$ cat src/rtl/game_pkg.sv
// game_pkg: shared game-state encoding, display glyphs, screen geometry and BCD helpers.
package game_pkg;
    typedef enum logic [1:0] {PLAY, SERVE_WAIT, OVER, WON} game_state_t;

    localparam logic [6:0] BLANK = 7'b1111111;
    localparam logic [6:0] DASH  = 7'b0111111;

    localparam int SCREEN_W = 640;
    localparam int SCREEN_H = 480;

    function automatic logic [6:0] seg7_glyph(input logic [3:0] d);
        case (d)
            4'd0:    return 7'b1000000;
            4'd1:    return 7'b1111001;
            4'd2:    return 7'b0100100;
            4'd3:    return 7'b0110000;
            4'd4:    return 7'b0011001;
            4'd5:    return 7'b0010010;
            4'd6:    return 7'b0000010;
            4'd7:    return 7'b1111000;
            4'd8:    return 7'b0000000;
            4'd9:    return 7'b0010000;
            default: return BLANK;
        endcase
    endfunction

    // Adds one BCD digit to a 3-digit BCD value, clamping at 999 instead of wrapping.
    function automatic logic [11:0] bcd_add_sat(input logic [11:0] s, input logic [3:0] p);
        logic [4:0] o, t, h;
        o = {1'b0, s[3:0]} + {1'b0, p};
        t = {1'b0, s[7:4]};
        h = {1'b0, s[11:8]};
        if (o > 5'd9) begin
            o = o - 5'd10;
            t = t + 5'd1;
        end
        if (t > 5'd9) begin
            t = t - 5'd10;
            h = h + 5'd1;
        end
        return (h > 5'd9) ? 12'h999 : {h[3:0], t[3:0], o[3:0]};
    endfunction
endpackage

$ cat src/rtl/seg7_decode.sv
// seg7_decode: BCD digit to active-low seven-segment pattern.
module seg7_decode
    import game_pkg::*;
(
    input  logic [3:0] digit,
    output logic [6:0] seg
);
    assign seg = seg7_glyph(digit);
endmodule

$ cat src/rtl/game_hud_tracker.sv
// game_hud_tracker: score, lives and game state tracking with registered HEX display drive.
module game_hud_tracker
    import game_pkg::*;
#(
    parameter int START_LIVES      = 3,
    parameter int POINTS_PER_BRICK = 1,
    parameter int SERVE_DELAY      = 50000000,
    parameter int DELAY_W          = 26
) (
    input  logic        clk,
    input  logic        rst,
    input  logic        brick_hit,
    input  logic        ball_lost,
    input  logic        all_bricks_gone,
    output logic        serve_pulse,
    output logic        game_over,
    output logic        game_won,
    output logic [3:0]  lives,
    output logic [11:0] score_bcd,
    output logic [6:0]  HEX0,
    output logic [6:0]  HEX1,
    output logic [6:0]  HEX2,
    output logic [6:0]  HEX3
);
    game_state_t        state;
    logic [DELAY_W-1:0] cnt;
    logic               brick_hit_q, ball_lost_q;
    logic [6:0]         seg_0, seg_1, seg_2, seg_l;

    wire hit_rise  = brick_hit & ~brick_hit_q;
    wire lost_rise = ball_lost & ~ball_lost_q;
    wire live      = (state == PLAY) || (state == SERVE_WAIT);

    seg7_decode u_seg0 (.digit(score_bcd[3:0]),  .seg(seg_0));
    seg7_decode u_seg1 (.digit(score_bcd[7:4]),  .seg(seg_1));
    seg7_decode u_seg2 (.digit(score_bcd[11:8]), .seg(seg_2));
    seg7_decode u_segl (.digit(lives),           .seg(seg_l));

    always_ff @(posedge clk) begin
        if (rst) begin
            state       <= PLAY;
            lives       <= 4'(START_LIVES);
            score_bcd   <= 12'h000;
            cnt         <= '0;
            serve_pulse <= 1'b0;
            game_over   <= 1'b0;
            game_won    <= 1'b0;
            brick_hit_q <= 1'b0;
            ball_lost_q <= 1'b0;
            HEX0        <= seg7_glyph(4'd0);
            HEX1        <= seg7_glyph(4'd0);
            HEX2        <= seg7_glyph(4'd0);
            HEX3        <= seg7_glyph(4'(START_LIVES));
        end else begin
            brick_hit_q <= brick_hit;
            ball_lost_q <= ball_lost;
            serve_pulse <= 1'b0;
            HEX0        <= seg_0;
            HEX1        <= seg_1;
            HEX2        <= seg_2;
            HEX3        <= live ? seg_l : DASH;
            if (live && hit_rise)
                score_bcd <= bcd_add_sat(score_bcd, 4'(POINTS_PER_BRICK));
            case (state)
                PLAY: begin
                    // A cleared board wins even when the last ball is lost on the same cycle.
                    if (all_bricks_gone) begin
                        state    <= WON;
                        game_won <= 1'b1;
                    end else if (lost_rise && lives > 4'd1) begin
                        lives <= lives - 4'd1;
                        cnt   <= '0;
                        state <= SERVE_WAIT;
                    end else if (lost_rise) begin
                        lives     <= 4'd0;
                        state     <= OVER;
                        game_over <= 1'b1;
                    end
                end
                SERVE_WAIT: begin
                    if (all_bricks_gone) begin
                        state    <= WON;
                        game_won <= 1'b1;
                    end else if (cnt == DELAY_W'(SERVE_DELAY - 1)) begin
                        serve_pulse <= 1'b1;
                        cnt         <= '0;
                        state       <= PLAY;
                    end else begin
                        cnt <= cnt + 1'b1;
                    end
                end
                default: ;
            endcase
        end
    end
endmodule

$ cat config.mk
export PLATFORM = asap7
export DESIGN_NAME = game_hud_tracker
export DESIGN_NICKNAME = d
export VERILOG_FILES = /design/src/rtl/game_pkg.sv /design/src/rtl/seg7_decode.sv /design/src/rtl/game_hud_tracker.sv
export SDC_FILE = /design/constraint.sdc
export NUM_CORES = 1
export LEC_CHECK = 0
export ABC_AREA = 1
export BUFFER_PORTS_ARGS = -buffer_cell BUFx2_ASAP7_75t_R
export CAP_MARGIN = 20
export CELL_PAD_IN_SITES_DETAIL_PLACEMENT = 0
export CELL_PAD_IN_SITES_GLOBAL_PLACEMENT = 1
export CORE_MARGIN = 1.2
export CORE_UTILIZATION = 50
export CORNER = WC
export DETAILED_ROUTE_END_ITERATION = 12
export PLACE_DENSITY = 0.86
export SLEW_MARGIN = 20
export SYNTH_ARGS = -nofsm -noshare
export SYNTH_HDL_FRONTEND = slang
export SYNTH_HIERARCHICAL = 1
export SYNTH_MINIMUM_KEEP_SIZE = 0
export SYNTH_SLANG_ARGS = --single-unit
$ cat constraint.sdc
# times in ps, capacitances in fF
create_clock -name clk -period 1080 [get_ports clk]
set_clock_uncertainty 5 [all_clocks]
set_input_delay 216 -clock clk [delete_from_list [all_inputs] [get_ports clk]]
set_output_delay 216 -clock clk [all_outputs]
set_load 2 [all_outputs]
==> metrics.yaml, run 1 <==
global_route:
  grt_pass1_wl_um: 1730
  overflow: 0
  grt_pass1_vias: 4039
  grt_use_total_pct: 7.04
  grt_max_degree: 24
sta:
  setup_viol: 0
  rsz0062_at_grt: "false"
  period_needed_ps: 579
  setup_ws_ps: 501
  drv_slew: 0
  finalHoldViolations: 0
  fmax_mhz: 1730
  finalSetupTns_ps: 0
  worst_slew_pin_slew_ps: 216
  slew_headroom_pct: 32.5
  whs_ps: 91.7
  period_share_pct: 53.6
synth:
  netlist_area_sq_um: 63.1
  yosysSeqAreaShare_pct: 35.6
  syn_nets: 535
  synth.distinct_cells: 40
  yosysWarnings: 36
  synth_seq_cells: 77
  synthCells: 530
  avgSynthCellArea_sq_um: 0.119
run:
  drv_cap: 0
route:
  wirelength_um: 998
  drt_pass1_iterations: 4
  viasPerCell: 6.12
  antenna_left: 0
  drc: 0
  wl_per_cell_um: 1.50
  drtIter0Drc: 53
  vias: 4082
clock_network:
  htree_levels: 3
  clock-sinks: 77
  root_buffer: "BUFx4"
  cts.reportedPaths.clkPinSlew_ps: 34
  cts_tree: "built"
  clk_latency_ps: 92
  cts_buffer_depth: 2
  cts_buffers: 9
  postCtsSetupRepairBufs: 0
  postCtsHoldBufs: 0
  cts-resized-gates: 0
place:
  place.gp.congestion: 0.517
  place_ws_ps: 409
  hpwl_um: 768
  portBuffers: 51
layout:
  fin_nets: 586
  post-route-util_pct: 56.2
  n_antenna_cell: 0
  area_growth_pct: 10.3
  drive_gt1_share_pct: 30.6
floorplan:
  ios: 52
  fp.dieW_um: 13.6
  die-area_sq_um: 186
  die_height_um: 13.6
  start_util_pct: 51.0
  fp.coreArea_sq_um: 124
  fp-row-count: 41
worst_setup_path:
  crit_required_ps: 1162
  cp.buffers_inverters: 3
  cpLargestDelayFamily: "compound AO/OA/AOI/OAI gates"
  crit_arrival_ps: 661
  critPathKind: "in2reg"
  cp-end-kind: "flip-flop"
  cp-start-kind: "input pin"
  worst-path-max-fanout: 14
  worstPathCellList: "BUFx2 > INVx1 > NAND2x1 > AOI21x1 > AOI21x1 > INVx1 > NOR2x1 > AND2x2"
  crit_path_top_delay_cell: "AOI21x1"
  max_stage_delay_ps: 129
power_and_ir_drop:
  p_int_uw: 94.8
  switchingPower_uw: 35.4
  power.density_mw_per_mm2: 1880
  power_frac_comb_pct: 15.6
  vdd_drop_max_uv: 1610
  clockPowerShare_pct: 30.2
  power_leakage_nw: 902
  switching_share_pct: 27.0
  seq_power_share_pct: 54.2
hold_path:
  hold_path.class: "reg2reg"
outcome:
  status: "complete, no violations"
## sequential cells by signal, summed over array words and instances (netlist names), 2 cells and up
signal,flops
HEX3,7
cnt,26
score_bcd,12
HEX2,7
lives,4
HEX1,7
HEX0,7
state,2
## cell usage after synthesis (all sizes together)
cell,count,area (sq um)
AND4,3,0.306
AO221,3,0.452
AOI211,2,0.350
NAND3,11,2.16
DFFHQN,77,22.5
AOI221,1,0.204
NOR3,2,0.321
XNOR2,4,0.656
AND3,36,3.35
OA21,12,1.22
NAND2,64,5.77
INV,116,5.45
XOR2,7,1.12
AO22,2,0.262
OR4,3,0.306
BUF,12,1.21
AOI21,22,2.57
OAI21,29,3.38
AO32,2,0.233
AND2,39,3.41
AOI22,1,0.146
OR2,6,0.525
OA211,2,0.233
OR3,14,1.22
NOR2,40,4.02
AO21,20,1.75
## path summary, 6_finish.rpt
kind                                      start  endpoint  slack, ps  depth (start not counted)
worst max-delay path            all_bricks_gone   cnt[22]        501                          8
worst min-delay path                    cnt[19]   cnt[19]         92                          1
worst max register to register         lives[2]   cnt[22]        555                          7
worst min register to register          cnt[19]   cnt[19]         92                          1
## layout make-up
class | instances | area (sq um)
clock buffers | 12 | 1.27
clock inverters | 3 | 0.248
fillers | 677 | 54.2
inverters | 116 | 5.45
multi-input cells | 325 | 34.0
flip-flops and latches | 77 | 22.5
well taps | 82 | 2.39
repair buffers | 52 | 3.79
## layer usage
layer	wire length [um]	GRT usage [%]
M2	394	14.7
M6	0	0
M3	499	14.6
M4	60	2.11
M7	0	0
M5	44	2.99
## worst register-to-register path, stage by stage, from the launching register on
cell and delay (ps):
DFFHQNx1 97, NAND2x1 42, OAI21x1 26, AOI21x1 105, AOI21x1 131, INVx1 55
NOR2x1 28, AND2x2 33
## layout by cell type, fill, tap and decap left out, types with 2 or more instances in the layout
cell type,n
AND3x2,6
XNOR2x2,3
OAI21x1,29
XOR2x2,7
NOR2x2,9
AOI211x1,2
OR3x1,14
INVx2,15
BUFx4,9
OA21x2,12
AND2x2,39
NAND3x1,8
NOR2x1,31
OR4x1,3
AOI21x1,22
INVx3,6
AO221x1,2
NAND3x2,3
NAND2x2,3
DFFHQNx1,77
INVx1,96
OR2x2,6
NOR3x1,2
AO22x1,2
AO21x1,20
NAND2x1,61
BUFx2,54
AND4x1,3
AND3x1,29
AO32x1,2
OA211x2,2
## cells by family after synthesis
group / count (synthesis) / share of synthesized area [%]
flip-flops: 77 / 35.6
buffers and inverters: 128 / 10.6
AO/OA/AOI/OAI: 96 / 17.1
AND/OR/NAND/NOR: 218 / 33.9
XOR/XNOR: 11 / 2.82
## power groups by stage
stage | sequential (mW) | combinational [mW] | clock [mW]
CTS | 0.0710 | 0.0206 | 0.0407
detailed placement | 0.0737 | 0.0205 | 0
global placement | 0.0737 | 0.0204 | 0
global route | 0.0711 | 0.0216 | 0.0426
finish | 0.0710 | 0.0204 | 0.0396
floorplan | 0.0735 | 0.0181 | 0
## stage by stage
step           std cells  cell area (sq um)  power (mW)
4_1_cts              667               69.6       0.132
2_1_floorplan        530               63.1      0.0916
3_3_place_gp         652               68.1      0.0941
5_1_grt              667               69.6       0.135
3_5_place_dp         652               68.1      0.0943
6_report             667               69.6       0.131
No activity file was read; power rests on OpenSTA's default activity.
==> inputs of run 2 (changes only) <==
- CORE_UTILIZATION: 50 -> 42
- PLACE_DENSITY: 0.86 -> 0.77
- clock period: 1080 -> 500 ps (I/O delays scaled with it)
==> run 2 against run 1 <==
Net effect:
- largest cell class unchanged
- non-clock buffer count grew 11
- die area grew 16%
- via count grew 1.1%
- final area grew 1.9%
==> metrics.yaml, run 2 (synthesis results as in run 1) <==
floorplan:
  die-area_sq_um: 215
  start_util_pct: 43.5
  fp.coreArea_sq_um: 145
  die_height_um: 14.7
  fp.dieW_um: 14.7
  fp-row-count: 44
  ios: 52
clock_network:
  postCtsSetupRepairBufs: 0
  clock-sinks: 77
  cts_buffer_depth: 2
  cts_tree: "built"
  root_buffer: "BUFx4"
  cts-resized-gates: 0
  postCtsHoldBufs: 0
  cts.reportedPaths.clkPinSlew_ps: 35
  htree_levels: 3
  cts_buffers: 9
  clk_latency_ps: 92
route:
  wl_per_cell_um: 1.52
  drt_pass1_iterations: 2
  antenna_left: 0
  wirelength_um: 1040
  vias: 4125
  viasPerCell: 6.04
  drtIter0Drc: 67
  drc: 0
layout:
  area_growth_pct: 12.4
  final_common_cell: "INVx1"
  largest_reg_flops: 26
  top_register: "cnt"
  post-route-util_pct: 48.9
  n_antenna_cell: 0
  reg_top3: "cnt: 26 flops, score_bcd: 12 flops"
  layout_common_cells: "INVx1, DFFHQNx1, BUFx2"
  fin_nets: 597
  drive_gt1_share_pct: 31.8
  finalNonFillerCells: 683
power_and_ir_drop:
  seq_power_share_pct: 51.4
  power.density_mw_per_mm2: 4190
  power_frac_comb_pct: 15.4
  switching_share_pct: 25.3
  clockPowerShare_pct: 33.1
  power_leakage_nw: 926
  vdd_drop_max_uv: 1490
  switchingPower_uw: 75.1
  p_int_uw: 221
sta:
  period_share_pct: 91.0
  drv_slew: 0
  slew_headroom_pct: 50.8
  rsz0062_at_grt: "false"
  worst_slew_pin_slew_ps: 158
  finalSetupTns_ps: 0
  period_needed_ps: 455
  finalHoldViolations: 0
  fmax_mhz: 2200
  setup_viol: 0
worst_setup_path:
  crit_path_top_delay_cell: "DFFHQNx1"
  critPathKind: "reg2out"
  worstPathCellList: "INVx1 > BUFx2"
  rr_endpoint: "cnt[19]"
  cp-start-kind: "flip-flop"
  crit_required_ps: 395
  cp-end-kind: "output pin"
  cp.buffers_inverters: 2
  worstReg2RegStart: "cnt[2]"
  crit_arrival_ps: 350
  crit_start: "score_bcd[1]"
  worst-path-max-fanout: 9
  max_stage_delay_ps: 104
  rr_worst_depth: 9
  cpLargestDelayFamily: "buffers and inverters"
  r2r_setup_slack_ps: 56
hold_path:
  holdPathStages: 2
  min_to: "brick_hit_q"
  hold_path_startpoint: "brick_hit"
  hold_path.class: "in2reg"
outcome:
  status: "complete, no violations"
place:
  hpwl_um: 821
  place_inst: 669
  place.gp.congestion: 0.517
  portBuffers: 51
global_route:
  grt_use_total_pct: 6.21
  grt_max_degree: 14
  grt_pass1_wl_um: 1730
  overflow: 0
  grt_pass1_vias: 3902
run:
  drv_cap: 0
## run 2: layer usage
metal  global-route usage, %  part of all wire, %  routed length [um]
M2                      14.2                   42                 433
M3                      12.0                   47                 490
M4                      1.59                  6.9                  71
M5                      2.51                  3.9                  40
M6                         0                    0                   0
M7                         0                    0                   0
## run 2: area by class of cell
cell class | count | area, sq um
fillers | 780 | 74.1
clock buffers | 14 | 1.78
multi-input cells | 325 | 34.0
inverters | 116 | 5.45
repair buffers | 63 | 4.67
well taps | 88 | 2.57
flip-flops and latches | 77 | 22.5
## run 2: worst max path at each step
stage	endpoint	slack, ps	cells after the start
after floorplan	score_bcd[1]	84	9
after global placement	cnt[25]	36	8
after detailed placement	cnt[25]	32	8
after CTS	score_bcd[1]	40	2
after global routing	score_bcd[1]	28	2
final	score_bcd[1]	45	2
## run 2: power by group through the flow
| stage | Combinational, mW | Clock (mW) | Sequential [mW] |
|---|---|---|---|
| 3_3_place_gp | 0.0460 | 0 | 0.159 |
| 6_report | 0.0458 | 0.0985 | 0.153 |
| 2_1_floorplan | 0.0384 | 0 | 0.159 |
| 5_1_grt | 0.0486 | 0.104 | 0.153 |
| 4_1_cts | 0.0463 | 0.100 | 0.153 |
| 3_5_place_dp | 0.0462 | 0 | 0.159 |
## run 2: stage by stage
stage               power, mW  setup WS [ps]  hold WS [ps]  cell area [sq um]
floorplan               0.197           84.3          85.4               63.1
global placement        0.205           36.5          89.0               69.1
detailed placement      0.205           31.5          89.2               69.1
CTS                     0.300           39.8          30.9               70.9
global route            0.306           27.7          25.8               70.9
finish                  0.297           45.2          34.3               70.9
==> inputs of run 3 (changes only) <==
- RECOVER_POWER: default -> 50
- SKIP_CTS_REPAIR_TIMING: default -> 1
==> run 3 against run 2 <==
Net effect:
- via count is the same
- final area down 0.19%
- sequential share of layout area rose by 0.059 points
- hold slack is the same
- critical endpoint is now score_bcd[9]
- highest routed layer unchanged
==> metrics.yaml, run 3 (synthesis results as in run 1) <==
sta:
  period_share_pct: 91.9
  period_needed_ps: 459
  finalSetupTns_ps: 0
  drv_slew: 0
  slew_headroom_pct: 50.8
  finalHoldViolations: 0
  fmax_mhz: 2180
  setup_viol: 0
  worst_slew_pin_slew_ps: 158
  rsz0062_at_grt: "false"
floorplan:
  die_height_um: 14.7
  fp.dieW_um: 14.7
  ios: 52
  fp-row-count: 44
  die-area_sq_um: 215
  fp.coreArea_sq_um: 145
  start_util_pct: 43.5
clock_network:
  cts_buffers: 9
  clk_latency_ps: 92
  cts.reportedPaths.clkPinSlew_ps: 35
  htree_levels: 3
  clock-sinks: 77
  cts_tree: "built"
  cts_buffer_depth: 2
  root_buffer: "BUFx4"
worst_setup_path:
  worst-path-max-fanout: 9
  cp.buffers_inverters: 2
  crit_path_top_delay_cell: "DFFHQNx1"
  cp-end-kind: "output pin"
  crit_required_ps: 395
  cpLargestDelayFamily: "buffers and inverters"
  cp-start-kind: "flip-flop"
  critPathKind: "reg2out"
  max_stage_delay_ps: 107
  worstPathCellList: "INVx1 > BUFx2"
  crit_arrival_ps: 354
layout:
  reg_top3: "cnt: 26 flops, score_bcd: 12 flops"
  finalNonFillerCells: 683
  fin_nets: 597
  top_register: "cnt"
  seq_area_sq_um: 22.5
  fillers: 781
  area_growth_pct: 12.2
  multi_input_area_sq_um: 34.0
  largest_reg_flops: 26
  final_common_cell: "INVx1"
  layout_common_cells: "INVx1, DFFHQNx1, BUFx2"
  drive_gt1_share_pct: 30.6
  n_antenna_cell: 0
route:
  antenna_left: 0
  vias: 4125
  wirelength_um: 1040
  viasPerCell: 6.04
  drc: 0
  m2_length_um: 433
  wl_per_cell_um: 1.52
  drtIter0Drc: 67
  dr_wl_m4_um: 71
  wl_m3_um: 490
  drt_pass1_iterations: 2
place:
  place_inst: 669
  portBuffers: 51
  hpwl_um: 821
  place.gp.congestion: 0.517
power_and_ir_drop:
  vdd_drop_max_uv: 1490
  power.density_mw_per_mm2: 4200
  power_leakage_nw: 920
global_route:
  overflow: 0
  grt_pass1_wl_um: 1730
  grt_max_degree: 14
  grt_use_total_pct: 6.21
  grt_pass1_vias: 3902
run:
  drv_cap: 0
hold_path:
  hold_path.class: "in2reg"
outcome:
  status: "complete, no violations"
-- run 3: changes by cell type in the layout (fill, tap and decap cells not counted) --
cell   previous run  this run
INVx1            96       103
INVx2            15        10
INVx3             4         2
-- run 3: final cells by class --
type | count | area share [%]
clock buffers | 14 | 2.51
inverters | 116 | 7.52
multi-input cells | 325 | 48.0
flip-flops and latches | 77 | 31.7
well taps | 88 | 3.63
repair buffers | 63 | 6.59
-- run 3: routing by layer --
layer | track usage (%) | vias to the layer above | share of wire, %
M7 | 0 | - | 0
M6 | 0 | 0 | 0
M5 | 2.51 | 0 | 3.9
M4 | 1.59 | 44 | 6.9
M3 | 12.0 | 148 | 47
M2 | 14.2 | 2161 | 42
M1 | - | 1772 | -
-- run 3: report_power, final --
group          internal [mW]  leakage (nW)  switching [mW]
Sequential             0.150           204         0.00274
Combinational         0.0191           685          0.0260
Clock                 0.0521          31.8          0.0464
Total                  0.221           920          0.0751
-- run 3: metrics by stage --
step | total power [mW] | area (sq um) | setup WS (ps) | hold slack [ps] | util, %
6_report | 0.297 | 70.8 | 40.7 | 34.3 | 48.8
5_1_grt | 0.306 | 70.8 | 23.3 | 25.8 | 48.8
4_1_cts | 0.300 | 70.9 | 39.8 | 30.9 | 48.9
3_5_place_dp | 0.205 | 69.1 | 31.5 | 89.2 | 47.7
3_3_place_gp | 0.205 | 69.1 | 36.5 | 89.0 | 47.7
2_1_floorplan | 0.197 | 63.1 | 84.3 | 85.4 | -
-- run 3: final timing paths --
| path | end | from | depth (start not counted) | slack [ps] |
|---|---|---|---|---|
| min reg2reg | cnt[15] | cnt[15] | 1 | 89 |
| max | score_bcd[9] | score_bcd[9] | 2 | 41 |
| max reg2reg | cnt[23] | cnt[21] | 9 | 50 |
| min | brick_hit_q | brick_hit | 2 | 34 |
